$ cat config.mk
export PLATFORM = ihp-sg13g2
export DESIGN_NAME = wb_prefetch_buffer
export DESIGN_NICKNAME = d
export VERILOG_FILES = /design/src/rtl/wb_prefetch_buffer.sv
export SDC_FILE = /design/constraint.sdc
export NUM_CORES = 1
export LEC_CHECK = 0
export BUFFER_PORTS_ARGS = -buffer_cell sg13g2_buf_2
export CAP_MARGIN = 20
export CORE_MARGIN = 20
export CORE_UTILIZATION = 40
export CTS_CLUSTER_SIZE = 7
export DETAILED_ROUTE_END_ITERATION = 10
export PLACE_DENSITY = 0.65
export SYNTH_ARGS = -nofsm -noshare
export SYNTH_HDL_FRONTEND = slang
export SYNTH_SLANG_ARGS = --single-unit
$ cat constraint.sdc
create_clock -name clk_i -period 1.3 [get_ports clk_i]
set_clock_uncertainty 0.05 [all_clocks]
set_input_delay 0.13 -clock clk_i [delete_from_list [all_inputs] [get_ports clk_i]]
set_output_delay 0.13 -clock clk_i [all_outputs]
set_load 0.05 [all_outputs]
$ cat src/rtl/wb_prefetch_buffer.sv
// Single-line read prefetch buffer between the Wishbone arbiter and the SPI SRAM controller.
// Read misses become linear incrementing bursts; hits are served locally; writes pass through.
module wb_prefetch_buffer #(
  parameter int ADDR_WIDTH = 23,
  parameter int LINE_BYTES = 8
) (
  input  logic                  clk_i,
  input  logic                  rst_i,
  input  logic                  flush_i,
  input  logic                  wbs_cyc_i,
  input  logic                  wbs_stb_i,
  input  logic [ADDR_WIDTH-1:0] wbs_adr_i,
  input  logic                  wbs_we_i,
  input  logic [7:0]            wbs_dat_i,
  input  logic [2:0]            wbs_cti_i,
  input  logic [1:0]            wbs_bte_i,
  output logic                  wbs_ack_o,
  output logic                  wbs_err_o,
  output logic                  wbs_rty_o,
  output logic [7:0]            wbs_dat_o,
  output logic                  wbm_cyc_o,
  output logic                  wbm_stb_o,
  output logic [ADDR_WIDTH-1:0] wbm_adr_o,
  output logic                  wbm_we_o,
  output logic [7:0]            wbm_dat_o,
  output logic [2:0]            wbm_cti_o,
  output logic [1:0]            wbm_bte_o,
  input  logic                  wbm_ack_i,
  input  logic                  wbm_err_i,
  input  logic                  wbm_rty_i,
  input  logic [7:0]            wbm_dat_i
);

  localparam int OFF_W = $clog2(LINE_BYTES);
  localparam int TAG_W = ADDR_WIDTH - OFF_W;
  localparam logic [OFF_W-1:0] LAST_IDX = OFF_W'(LINE_BYTES - 1);

  localparam logic [2:0] CTI_CLASSIC = 3'b000;
  localparam logic [2:0] CTI_INCR    = 3'b010;
  localparam logic [2:0] CTI_END     = 3'b111;

  typedef enum logic [2:0] {
    S_IDLE,
    S_HIT,
    S_FILL,
    S_RESP,
    S_ERR,
    S_WRITE
  } state_t;

  state_t state, next_state;

  logic [7:0]            line_data [LINE_BYTES];
  logic [TAG_W-1:0]      tag;
  logic                  valid;
  logic                  flush_pending;
  logic                  abandon;
  logic [OFF_W-1:0]      fill_idx;
  logic [ADDR_WIDTH-1:0] req_adr;
  logic [7:0]            req_dat;
  logic                  ack_q, err_q, rty_q;
  logic [7:0]            rd_dat_q;

  logic [TAG_W-1:0] in_tag, req_tag;
  logic [OFF_W-1:0] in_off, req_off;
  logic             resp_pend, req, rd_hit, beat_fail, beat_ok, fill_last, wr_hit, keep_resp;

  // Upstream cti/bte carry no meaning here: every access is handled as classic.
  logic unused_cti_bte;
  assign unused_cti_bte = ^{wbs_cti_i, wbs_bte_i};

  assign in_tag  = wbs_adr_i[ADDR_WIDTH-1:OFF_W];
  assign in_off  = wbs_adr_i[OFF_W-1:0];
  assign req_tag = req_adr[ADDR_WIDTH-1:OFF_W];
  assign req_off = req_adr[OFF_W-1:0];

  // NOTE: sequential state uses non-blocking assignments so every register samples pre-edge values.
  always_ff @(posedge clk_i) begin
    if (rst_i) state <= S_IDLE;
    else       state <= next_state;
  end

  // NOTE: every signal gets a default before the case so no path leaves one unassigned (no latches).
  always_comb begin
    next_state = state;
    resp_pend  = ack_q | err_q | rty_q;
    // A request is not accepted while the previous response pulse is still on the bus.
    req        = wbs_cyc_i & wbs_stb_i & ~resp_pend;
    rd_hit     = valid && (tag == in_tag) && !flush_i;
    beat_fail  = wbm_err_i | wbm_rty_i;
    beat_ok    = wbm_ack_i & ~beat_fail;
    fill_last  = (fill_idx == LAST_IDX);
    wr_hit     = valid && (tag == req_tag);
    keep_resp  = wbs_cyc_i & ~abandon;

    case (state)
      S_IDLE: begin
        if (req) begin
          if (wbs_we_i)    next_state = S_WRITE;
          else if (rd_hit) next_state = S_HIT;
          else             next_state = S_FILL;
        end
      end
      S_FILL: begin
        if (beat_fail)                next_state = S_ERR;
        else if (beat_ok && fill_last) next_state = S_RESP;
      end
      S_WRITE: begin
        if (wbm_ack_i || beat_fail) next_state = S_IDLE;
      end
      S_HIT, S_RESP, S_ERR: next_state = S_IDLE;
      default:              next_state = S_IDLE;
    endcase

    wbm_cyc_o = (state == S_FILL) || (state == S_WRITE);
    wbm_stb_o = wbm_cyc_o;
    wbm_we_o  = (state == S_WRITE);
    wbm_bte_o = 2'b00;
    wbm_adr_o = '0;
    wbm_dat_o = '0;
    wbm_cti_o = CTI_CLASSIC;
    if (state == S_FILL) begin
      wbm_adr_o = {tag, fill_idx};
      wbm_cti_o = fill_last ? CTI_END : CTI_INCR;
    end else if (state == S_WRITE) begin
      wbm_adr_o = req_adr;
      wbm_dat_o = req_dat;
    end

    // Dropping cyc kills a response that is already queued.
    wbs_ack_o = ack_q & wbs_cyc_i;
    wbs_err_o = err_q & wbs_cyc_i;
    wbs_rty_o = rty_q & wbs_cyc_i;
    wbs_dat_o = rd_dat_q;
  end

  always_ff @(posedge clk_i) begin
    if (rst_i) begin
      tag           <= '0;
      valid         <= 1'b0;
      flush_pending <= 1'b0;
      abandon       <= 1'b0;
      fill_idx      <= '0;
      req_adr       <= '0;
      req_dat       <= '0;
      ack_q         <= 1'b0;
      err_q         <= 1'b0;
      rty_q         <= 1'b0;
      rd_dat_q      <= '0;
    end else begin
      ack_q <= 1'b0;
      err_q <= 1'b0;
      rty_q <= 1'b0;
      if (flush_i && state != S_FILL) valid <= 1'b0;

      case (state)
        S_IDLE: begin
          if (req) begin
            req_adr <= wbs_adr_i;
            req_dat <= wbs_dat_i;
            abandon <= 1'b0;
            if (!wbs_we_i) begin
              if (rd_hit) begin
                ack_q    <= 1'b1;
                rd_dat_q <= line_data[in_off];
              end else begin
                tag           <= in_tag;
                valid         <= 1'b0;
                fill_idx      <= '0;
                flush_pending <= 1'b0;
              end
            end
          end
        end
        S_FILL: begin
          if (flush_i)    flush_pending <= 1'b1;
          if (!wbs_cyc_i) abandon       <= 1'b1;
          if (beat_fail) begin
            valid <= 1'b0;
            err_q <= wbm_err_i & keep_resp;
            rty_q <= ~wbm_err_i & keep_resp;
          end else if (wbm_ack_i) begin
            fill_idx <= fill_idx + 1'b1;
            if (fill_last) begin
              valid    <= ~(flush_pending | flush_i);
              ack_q    <= keep_resp;
              // The last byte is still on wbm_dat_i; the array is written on this same edge.
              rd_dat_q <= (req_off == LAST_IDX) ? wbm_dat_i : line_data[req_off];
            end
          end
        end
        S_WRITE: begin
          if (!wbs_cyc_i) abandon <= 1'b1;
          if (beat_fail) begin
            err_q <= wbm_err_i & keep_resp;
            rty_q <= ~wbm_err_i & keep_resp;
          end else if (wbm_ack_i) begin
            ack_q <= keep_resp;
          end
        end
        default: ;
      endcase
    end
  end

  // NOTE: the line storage has no reset; valid=0 makes its contents irrelevant after reset.
  always_ff @(posedge clk_i) begin
    if (state == S_FILL && beat_ok) begin
      line_data[fill_idx] <= wbm_dat_i;
    end else if (state == S_WRITE && beat_ok && wr_hit) begin
      line_data[req_off] <= req_dat;
    end
  end

endmodule
# Word level (Yosys, flattened, before mapping)
# Memories as Yosys holds them, arrays and structs flattened. A register that Yosys moved wholly into a read port is not among the register bits.
# Cells that the tools add are included.
# W data, S select, Z words.
# word_totals
register_bits,71
ramBits,64
input_bits,53
wordCells,139
mem_count,1
# op_classes
n_addsub,1
n_eq_ne,18
muxes,62
bitwise_logic,21
reduce_logical,24
# mem_list
memory,depth,word_bits,read_ports,rd_ports_with_merged_regs,write_ports,line_no,text
line_data,8,8,2,1,1,53,logic [7:0] line_data [LINE_BYTES];
# op_table
cell,count
$mux W8,10
$mux W23,2
$mux W3,15
$eq A20 B20 Y1,2
$mux W1,27
$ne A2 B2 Y1 const B,9
$pmux W8 S2,1
$and A1 B1 Y1,9
$eq A3 B3 Y1 const B,3
$pmux W3 S3,1
$logic_and A1 B1 Y1,8
$not A1 Y1,8
$reduce_or A8 Y1,1
$reduce_and A7 Y1,1
$pmux W1 S2,3
$pmux W3 S2,1
$reduce_and A3 Y1,2
$reduce_and A6 Y1,1
$reduce_and A5 Y1,1
$or A1 B1 Y1,4
$reduce_and A4 Y1,1
$reduce_bool A2 Y1,2
$add A3 B1 Y3 const B,1
$eq A3 B2 Y1 const B,1
other kinds (11),12

# Logic depth before layout (Yosys ltp)
# Gate-level depths: netlist of the first run.
# logic_depth
depth_word,10
depth_mapped,11

# Worst setup path after synthesis of the first run
# OpenSTA, ideal clock, no wires.
# synth_path
kind,reg-to-reg
start,register tag[18]
end,memory line_data[3][0]
setup_ps,118
arrival_time_ps,1313
path_slack_ps,-181
stages_incl_launch_ff,9
path_buffers,2
period_less_slack_ps,1481
path_cell_list,dfrbpq_1 -> xor2_1 -> nor4_1 -> nand4_1 -> or3_1 -> buf_4 -> mux2_1 -> buf_4 -> mux2_1
# synth_between
elab_chain_len,8
elab_cells_between_ends,10
# synth_rtl
item,line_no,text
"start, declared",54,logic [TAG_W-1:0] tag;
"start signal, assigned",167,tag <= in_tag;
$eq A20 B20 Y1 (*),93,wr_hit = valid && (tag == req_tag);
$logic_and A1 B1 Y1 (*),93,
$logic_and A1 B1 Y1 (*),210,end else if (state == S_WRITE && beat_ok && wr_hit) begin
$mux W1 (*),210,
$mux W1 (*),208,if (state == S_FILL && beat_ok) begin
$mux W1 (not written as such) (*),211,line_data[req_off] <= req_dat;
$reduce_or A8 Y1 (no source line),--,
"$mux W8 (no source line), or another cell as far along",--,
"end, declared",53,
# Every way passes the cells marked *; elsewhere a longest branch is shown, timed or not.

# Worst setup path after layout of the first run
# layout_path
start,register tag[2]
end,memory line_data[2][4]
# Same word-level chain as after synthesis.

==> flow_metrics.env, run 1 <==
export IMPL_status="finished with violations"
export IMPL_violations="fanout limit, setup timing"
export IMPL_synth_area_sq_mm=0.0146
export IMPL_totalWireLength_mm=37.2
export IMPL_h_tree_depth=5
export IMPL_track_usage_pct=8.94
export IMPL_crit_type="flip-flop to flip-flop"
export IMPL_cap_violations=0
export IMPL_num_vias=7475
export IMPL_use_metal4_pct=0.422
export IMPL_slew_viol_final=0
export IMPL_grt_pass1_vias=7804
export IMPL_nFillCells=1715
export IMPL_clk_path_buf_depth=3
export IMPL_setup_violations=128
export IMPL_arrival_ps=1790
export IMPL_drc=0
export IMPL_io_pins=103
export IMPL_gp_congestion=0.514
export IMPL_ys_seq_elements=138
export IMPL_synthFlopType="dfrbpq_1"
export IMPL_clock_root_buffer="buf_8"
export IMPL_p_comb_share_pct=18.5
export IMPL_synth_area_top_cells="dfrbpq_1, mux2_1, mux4_1"
export IMPL_reg2reg_from="tag[2]"
export IMPL_crit_required_ps=1500
export IMPL_grt_antenna_before_repair=0
export IMPL_gr_usage_metal3_pct=13.9
export IMPL_cp_start_kind="flip-flop"
export IMPL_total_power_uw=14100
export IMPL_synthCells=800
export IMPL_synth_largest_area_cell="dfrbpq_1"
export IMPL_p_sw_share_pct=20.5
export IMPL_p_leak_uw=1.04
export IMPL_drive_gt1_share_pct=24.7
export IMPL_p_int_uw=11200
export IMPL_syn2layout_area_growth_pct=50.1
export IMPL_taps=0
export IMPL_clock_fmax_mhz=629
export IMPL_clock_latency_ps=370
export IMPL_first_pass_iters=4
export IMPL_yosysSeqAreaShare_pct=46.3
export IMPL_worstMarginPinSlew_ps=251
export IMPL_slew_headroom_pct=90.0
export IMPL_clkTransAtPathRegs_ps=30
export IMPL_cp_max_fo=3
export IMPL_grt_pass1_wl_mm=55.6
export IMPL_reg2reg_slack_ps=-290
export IMPL_rsz0062_at_grt="yes"
export IMPL_io_buffers=95
export IMPL_holdCritPathClass="primary input to flip-flop"
export IMPL_rows=49
export IMPL_hold_depth=3
export IMPL_viasPerCell=5.66
export IMPL_period_minus_slack_ps=1590
export IMPL_peakVddDrop_mv=10.5
export IMPL_start_util_pct=41.4
export IMPL_grt_start_max_net_pins=17
export IMPL_fin_crit_sh_pct=122
export IMPL_final_hold_viol_count=0
export IMPL_finalWorstSetupSlack_ps=-291
export IMPL_r2r_end="line_data[2][4]"
export IMPL_cellPowerDensity_mw_per_mm2=644
export IMPL_clkSinkCount=138
export IMPL_yosysTopAreaCellShare_pct=46.3
export IMPL_clkPwrFrac_pct=37.2
export IMPL_die_w_microns=231
export IMPL_cts_tree="done"
export IMPL_switching_power_uw=2900
export IMPL_coreArea_sq_mm=0.0353
export IMPL_placed_cells=1178
export IMPL_pwr_share_seq_pct=44.4
export IMPL_use_metal2_pct=22.4
export IMPL_hold_start="wbs_adr_i[1]"
export IMPL_die_h_microns=231
export IMPL_routedWlPerCell_microns=28.1
export IMPL_cts_buffers=49
export IMPL_grt_overflow_total=0
export IMPL_instances_no_fill=1321
export IMPL_busiest_layer="Metal2"
export IMPL_drtIter0Drc=383
export IMPL_end_kind="flip-flop"
export IMPL_ant_nets=0
export IMPL_drv_fanout=1
export IMPL_nets=1366
export IMPL_synth_distinct_cells=35
export IMPL_fin_hold_ws_ps=13.5
export IMPL_avgSynthCellArea_sq_um=18.3
export IMPL_antennaDiodeCount=0
export IMPL_yosys_warnings=1
export IMPL_dp_hpwl_mm=26.7
export IMPL_rr_worst_depth=9
export IMPL_die_area_sq_mm=0.0534
## synth_stat cells, types with 14 or more instances
cell type	count
dfrbpq_1	138
mux2_1	91
nand2_1	79
a21oi_1	63
inv_1	47
buf_1	46
nor2_1	42
o21ai_1	36
mux4_1	32
nor2b_1	26
a22oi_1	24
xor2_1	24
xnor2_1	17
nor4_1	15
buf_2	14
nand2b_1	14
nand4_1	14
## critical path, stage by stage, from the launching register on
cell and delay [ps]:
dfrbpq_2 200, xnor2_1 150, nand4_1 140, or3_1 190, buf_2 90, nor4_2 110, buf_2 120, a22oi_1 130
buf_2 150, mux2_1 140
## metrics by stage
step	cell area, sq um	TNS, ps	worst slack (ps)	util (%)
floorplan	15700	-9240	-166	-
global placement	18000	-25480	-299	50.9
detailed placement	18000	-27290	-331	50.9
CTS	21300	-24360	-237	60.4
global route	21900	-38420	-363	62.1
finish	21900	-29050	-291	62.1
## state kept, by name, summed over array words and instances (netlist names), named ones only
name,cells
fill_idx,3
req_dat,8
rty_q,1
valid,1
flush_pending,1
ack_q,1
tag,20
req_adr,23
wbs_dat_o,8
state,3
line_data,64
abandon,1
err_q,1
## worst max-delay path by stage
stage          startpoint              end
2_1_floorplan    state[1]  line_data[3][0]
3_3_place_gp       tag[9]      fill_idx[0]
3_5_place_dp       tag[9]      fill_idx[0]
4_1_cts          state[2]    wbm_adr_o[20]
5_1_grt            tag[2]  line_data[2][4]
6_report           tag[2]  line_data[2][4]
## cells in the final DEF (no fill, tap or decap), drive strengths merged, types with 14 or more instances in the layout
| master | count |
|---|---|
| a21oi | 64 |
| a22oi | 24 |
| buf | 405 |
| dfrbpq | 138 |
| dlygate4sd3 | 41 |
| inv | 59 |
| mux2 | 91 |
| mux4 | 32 |
| nand2 | 79 |
| nand2b | 14 |
| nand4 | 14 |
| nor2 | 43 |
| nor2b | 26 |
| nor4 | 17 |
| o21ai | 36 |
| tiehi | 138 |
| xnor2 | 17 |
| xor2 | 24 |
## metal layers
layer | up-vias | share of wire (%) | routed length [microns]
Metal5 | - | 0 | 0
Metal4 | 0 | 4.7 | 1760
Metal3 | 245 | 42 | 15600
Metal2 | 3398 | 53 | 19800
Metal1 | 3832 | - | -
## kinds of logic (layout without fill, tap and decap cells)
logic type	count (synthesis)	in the layout	share of synthesized area (%)
xor+xnor	41	41	4.07
buf+inv	122	505	6.46
compound gates	138	138	9.39
other cells	2	140	0.0993
simple gates	236	236	14.1
mux	123	123	19.6
flops	138	138	46.3
## power groups by stage
stage               Sequential, uW  Clock, uW  Combinational (uW)
finish                        6270       5250                2610
global route                  6290       5470                2790
CTS                           6260       5270                2400
detailed placement            6300          0                1970
global placement              6290          0                1960
floorplan                     6270          0                1250
## timing repair
item / 4_1_cts / 5_1_grt
endpoints found under the setup margin: 169 / 167
setup buffers: 24 / 26
resized for setup: 145 / 73
hold endpoints to repair: 46 / 0
gates cloned: 0 / 0
pin swaps: 59 / 38
hold buffers: 41 / 0
## cell type report
| cell class | instances | area, sq um | share of cell area [%] |
|---|---|---|---|
| inverter | 49 | 341 | 1.56 |
| clock inverter | 10 | 54.4 | 0.248 |
| tie | 140 | 1020 | 4.63 |
| sequential | 138 | 6790 | 30.9 |
| timing repair buffer | 397 | 5090 | 23.2 |
| clock buffer | 49 | 1500 | 6.86 |
| multi-input combinational | 538 | 7130 | 32.5 |
Power figures use the tool's default switching activity.
==> run 2, diff against run 1 <==
Settings changed: GPL_ROUTABILITY_DRIVEN set to 0, MAX_ROUTING_LAYER set to Metal4, SKIP_LAST_GASP set to 1.
==> run 2 against run 1 <==
The run still ends with fanout limit, setup timing unresolved; cell count decreased by 0.30%; fmax shrank 0.53%; global-route usage is 3.4 points higher; critical path depth is 1 lower; non-clock buffer count fell by 4; wire length is 0.47% lower; largest power group unchanged; hold slack got worse by 4.9 ps; clock-buffer cell count stayed put; final area down 0.26%; setup slack got worse by 8.5 ps; sequential power hardly changed.
==> flow_metrics.env, run 2 (synthesis gave the netlist of run 1 again) <==
export IMPL_status="finished with violations"
export IMPL_violations="fanout limit, setup timing"
export IMPL_arrival_ps=1800
export IMPL_rr_worst_depth=8
export IMPL_final_common_cell="buf_1"
export IMPL_drive_gt1_share_pct=24.6
export IMPL_die_area_sq_mm=0.0534
export IMPL_finalWorstSetupSlack_ps=-299
export IMPL_crit_type="flip-flop to flip-flop"
export IMPL_cap_violations=0
export IMPL_io_pins=103
export IMPL_nets=1362
export IMPL_cts_buffers=49
export IMPL_placed_cells=1178
export IMPL_totalWireLength_mm=37.0
export IMPL_clock_latency_ps=370
export IMPL_rsz0062_at_grt="yes"
export IMPL_drv_fanout=1
export IMPL_clock_fmax_mhz=625
export IMPL_slew_viol_final=0
export IMPL_io_buffers=95
export IMPL_grt_start_max_net_pins=17
export IMPL_grt_overflow_total=0
export IMPL_die_w_microns=231
export IMPL_die_h_microns=231
export IMPL_r2r_end="line_data[2][6]"
export IMPL_grt_pass1_vias=7857
export IMPL_top_regs="line_data (64), req_adr (23), tag (20)"
export IMPL_crit_required_ps=1500
export IMPL_hold_start="wbs_adr_i[1]"
export IMPL_taps=0
export IMPL_p_leak_uw=1.04
export IMPL_nFillCells=1717
export IMPL_viasPerCell=5.70
export IMPL_num_vias=7504
export IMPL_start_util_pct=41.4
export IMPL_clock_root_buffer="buf_8"
export IMPL_coreArea_sq_mm=0.0353
export IMPL_final_hold_viol_count=0
export IMPL_hold_depth=3
export IMPL_peakVddDrop_mv=14.3
export IMPL_fin_hold_ws_ps=8.55
export IMPL_final_util_pct=62.0
export IMPL_reg2reg_slack_ps=-300
export IMPL_instances_no_fill=1317
export IMPL_clk_path_buf_depth=3
export IMPL_slew_headroom_pct=90.5
export IMPL_period_minus_slack_ps=1600
export IMPL_fin_crit_sh_pct=123
export IMPL_largest_reg_flops=64
export IMPL_drtIter0Drc=404
export IMPL_routedWlPerCell_microns=28.1
export IMPL_cp_start_kind="flip-flop"
export IMPL_clkSinkCount=138
export IMPL_setup_violations=128
export IMPL_cp_max_fo=7
export IMPL_grt_pass1_wl_mm=55.6
export IMPL_cts_tree="done"
export IMPL_rows=49
export IMPL_cellPowerDensity_mw_per_mm2=646
export IMPL_layout_common_cells="buf_1, tiehi, dfrbpq_1"
export IMPL_first_pass_iters=5
export IMPL_clkTransAtPathRegs_ps=30
export IMPL_reg2reg_from="tag[2]"
export IMPL_h_tree_depth=5
export IMPL_drc=0
export IMPL_dp_hpwl_mm=26.7
export IMPL_track_usage_pct=12.4
export IMPL_antennaDiodeCount=0
export IMPL_end_kind="flip-flop"
export IMPL_ant_nets=0
export IMPL_regMostFlops="line_data"
export IMPL_syn2layout_area_growth_pct=49.7
export IMPL_grt_antenna_before_repair=0
export IMPL_holdCritPathClass="primary input to flip-flop"
export IMPL_worstMarginPinSlew_ps=238
==> run 2: critical path: stages, from the launching register on <==
cell      delay (ps)
dfrbpq_2         200
xnor2_1          160
nand4_1          140
or3_1            190
buf_1             80
or3_1            200
buf_8            110
mux2_2           200
mux2_1           150
==> run 2: layout make-up <==
class | count | area, sq um | share of cell area (%)
tie | 140 | 1020 | 4.65
clock buffer | 49 | 1500 | 6.88
timing repair buffer | 393 | 5030 | 23.0
clock inverter | 10 | 54.4 | 0.249
sequential | 138 | 6790 | 31.0
multi-input combinational | 538 | 7130 | 32.6
inverter | 49 | 341 | 1.56
==> run 2: power by group <==
part           internal, uW  total, uW  switching, uW
clock network          3670       5250           1580
registers              6130       6270            141
logic                  1430       2620           1180
==> run 2: metal layers <==
metal / vias up / wire (microns) / track usage (%)
Metal5: - / 0 / -
Metal3: 248 / 15600 / 13.9
Metal1: 3828 / - / -
Metal4: 0 / 1580 / 0.406
Metal2: 3428 / 19800 / 22.4
==> run 2: how the worst max path moves through the flow <==
stage,start,to,slack (ps)
3_5_place_dp,tag[9],fill_idx[0],-330
6_report,tag[2],line_data[2][6],-300
3_3_place_gp,tag[9],fill_idx[0],-300
5_1_grt,state[0],line_data[5][4],-390
4_1_cts,state[2],wbm_adr_o[20],-240
2_1_floorplan,state[1],line_data[3][0],-170
==> run 2: per-stage QoR <==
step                      total power, uW  cell area, sq um  setup slack [ps]  setup TNS (ps)
after floorplan                      7520             15700              -166           -9240
after global placement               8250             18000              -299          -25480
after detailed placement             8270             18000              -331          -27290
after CTS                           13900             21300              -237          -24370
after global routing                14600             21900              -391          -38420
final                               14100             21900              -299          -29470
==> run 2: repair_timing <==
item	in CTS	in global routing
cloned	0	0
resized for setup	144	72
endpoints found under the setup margin	169	167
pin swaps	59	37
hold buffers	41	0
setup buffers	24	22
hold endpoints to repair	46	0
==> run 3, diff against run 2 <==
Settings changed: PLACE_DENSITY 0.65 to 0.63, REMOVE_ABC_BUFFERS set to 1.
Clock period 1.3 ns to 1.62 ns, I/O delays scaled along.
==> run 3 against run 2 <==
The flow finishes with violations (fanout limit); sequential share of layout area rose by 3.6 points; fmax up 0.45%; flip-flop and latch count unchanged; first-iteration DRC count shrank 20%; critical path type unchanged; critical endpoint is now line_data[2][4]; largest cell class unchanged.
==> flow_metrics.env, run 3 (synthesis gave the netlist of run 1 again) <==
export IMPL_die_h_microns=231
export IMPL_antennaDiodeCount=0
export IMPL_crit_type="flip-flop to flip-flop"
export IMPL_fin_setup_tns_ps=0
export IMPL_grt_pass1_wl_mm=49.9
export IMPL_cellPowerDensity_mw_per_mm2=552
export IMPL_wl_metal3_mm=14.5
export IMPL_layout_common_cells="tiehi, dfrbpq_1, buf_2"
export IMPL_crit_required_ps=1820
export IMPL_cp_max_fo=8
export IMPL_grt_overflow_total=0
export IMPL_dp_hpwl_mm=24.5
export IMPL_grt_pass1_vias=7127
export IMPL_arrival_ps=1790
export IMPL_p_leak_uw=1.13
export IMPL_peakVddDrop_mv=14.5
export IMPL_finalWorstSetupSlack_ps=28.0
export IMPL_nets=1223
export IMPL_preCtsSetupSlack_ps=3.78
export IMPL_die_area_sq_mm=0.0534
export IMPL_regMostFlops="line_data"
export IMPL_end_kind="flip-flop"
export IMPL_hold_depth=4
export IMPL_grt_antenna_before_repair=0
export IMPL_rr_worst_depth=10
export IMPL_wl_metal4_microns=945
export IMPL_io_buffers=95
export IMPL_io_pins=103
export IMPL_syn2layout_area_growth_pct=33.8
export IMPL_fin_hold_ws_ps=40.6
export IMPL_h_tree_depth=5
export IMPL_cp_start_kind="flip-flop"
export IMPL_clock_fmax_mhz=628
export IMPL_start_util_pct=41.4
export IMPL_final_common_cell="tiehi"
export IMPL_first_pass_iters=5
export IMPL_final_hold_viol_count=0
export IMPL_nFillCells=1892
export IMPL_totalWireLength_mm=32.8
export IMPL_rsz0062_at_grt="yes"
export IMPL_clock_latency_ps=370
export IMPL_die_w_microns=231
export IMPL_clkSinkCount=138
export IMPL_largest_reg_flops=64
export IMPL_rows=49
export IMPL_finalInstanceArea_sq_mm=0.0195
export IMPL_clkTransAtPathRegs_ps=30
export IMPL_num_vias=6747
export IMPL_drt_metal2_wl_mm=17.3
export IMPL_status="finished with violations"
export IMPL_total_power_uw=10800
export IMPL_cap_violations=0
export IMPL_cts_tree="done"
export IMPL_routedWlPerCell_microns=27.8
export IMPL_period_minus_slack_ps=1590
export IMPL_drv_fanout=1
export IMPL_slew_headroom_pct=87.6
export IMPL_drtIter0Drc=322
export IMPL_clk_path_buf_depth=3
export IMPL_grt_start_max_net_pins=17
export IMPL_post_dp_cell_area_sq_mm=0.0169
export IMPL_fin_crit_sh_pct=98.3
export IMPL_drive_gt1_share_pct=18.4
export IMPL_clock_root_buffer="buf_8"
export IMPL_worstMarginPinSlew_ps=311
export IMPL_drc=0
export IMPL_slew_viol_final=0
export IMPL_viasPerCell=5.73
export IMPL_cts_buffers=49
export IMPL_ant_nets=0
export IMPL_taps=0
export IMPL_coreArea_sq_mm=0.0353
export IMPL_top_regs="line_data (64), req_adr (23), tag (20)"
export IMPL_setup_violations=0
export IMPL_violations="fanout limit"
export IMPL_holdCritPathClass="primary input to flip-flop"
export IMPL_track_usage_pct=11.2
[run 3: cell count changes in the layout (fill, tap and decap cells not counted), moves of 9 or more]
cell,previous run,this run
dfrbpq_1,123,132
buf_16,27,16
nor2_2,13,4
dfrbpq_2,15,6
buf_1,160,76
buf_8,100,60
nor2_1,30,39
inv_1,41,55
inv_2,15,1
[run 3: metal layers]
| layer | part of all wire, % | GRT usage (%) | up-vias |
|---|---|---|---|
| Metal5 | 0 | - | - |
| Metal4 | 2.9 | 0.122 | 0 |
| Metal3 | 44 | 13.0 | 147 |
| Metal2 | 53 | 20.0 | 3041 |
| Metal1 | - | - | 3559 |
[run 3: worst max-delay path: stages, from the launching register on]
cell and delay (ps):
dfrbpq_2 200, xnor2_1 90, buf_2 100, nand4_1 100, or3_1 190, buf_2 90, buf_1 80, nor4_2 150
a22oi_1 150, buf_8 130, mux2_1 130
[run 3: final timing paths]
check / startpoint / endpoint / slack, ps
min reg2reg: wbs_dat_o[2] / wbs_dat_o[2] / 240
max: tag[3] / line_data[2][4] / 30
min: flush_i / valid / 40
max reg2reg: tag[3] / line_data[2][4] / 30
[run 3: per-stage QoR]
| step | std cells | util [%] |
|---|---|---|
| 6_report | 1178 | 55.4 |
| 3_3_place_gp | 1064 | 47.9 |
| 4_1_cts | 1168 | 54.7 |
| 3_5_place_dp | 1064 | 47.9 |
| 2_1_floorplan | 865 | - |
| 5_1_grt | 1178 | 55.4 |
[run 3: layout make-up]
| class | count | area, sq um | share of cell area (%) |
|---|---|---|---|
| Multi-Input combinational cell | 538 | 6960 | 35.6 |
| Sequential cell | 138 | 6770 | 34.6 |
| Timing Repair Buffer | 254 | 2950 | 15.1 |
| Clock buffer | 49 | 1500 | 7.70 |
| Tie cell | 140 | 1020 | 5.20 |
| Inverter | 49 | 292 | 1.49 |
| Clock inverter | 10 | 54.4 | 0.278 |
[run 3: what timing repair did]
action                     4_1_cts  5_1_grt
gates cloned                     0        0
hold endpoints to repair        42        0
resized for setup               28       34
setup buffers                    3       11
setup endpoints to repair       33      120
hold buffers                    42        0
pin swaps                        0       22
[run 3: power by group]
| group | total (uW) | internal [uW] | switching (uW) |
|---|---|---|---|
| combinational | 1530 | 774 | 757 |
| sequential | 5050 | 4910 | 139 |
| clock | 4210 | 2940 | 1270 |
| total | 10800 | 8630 | 2160 |
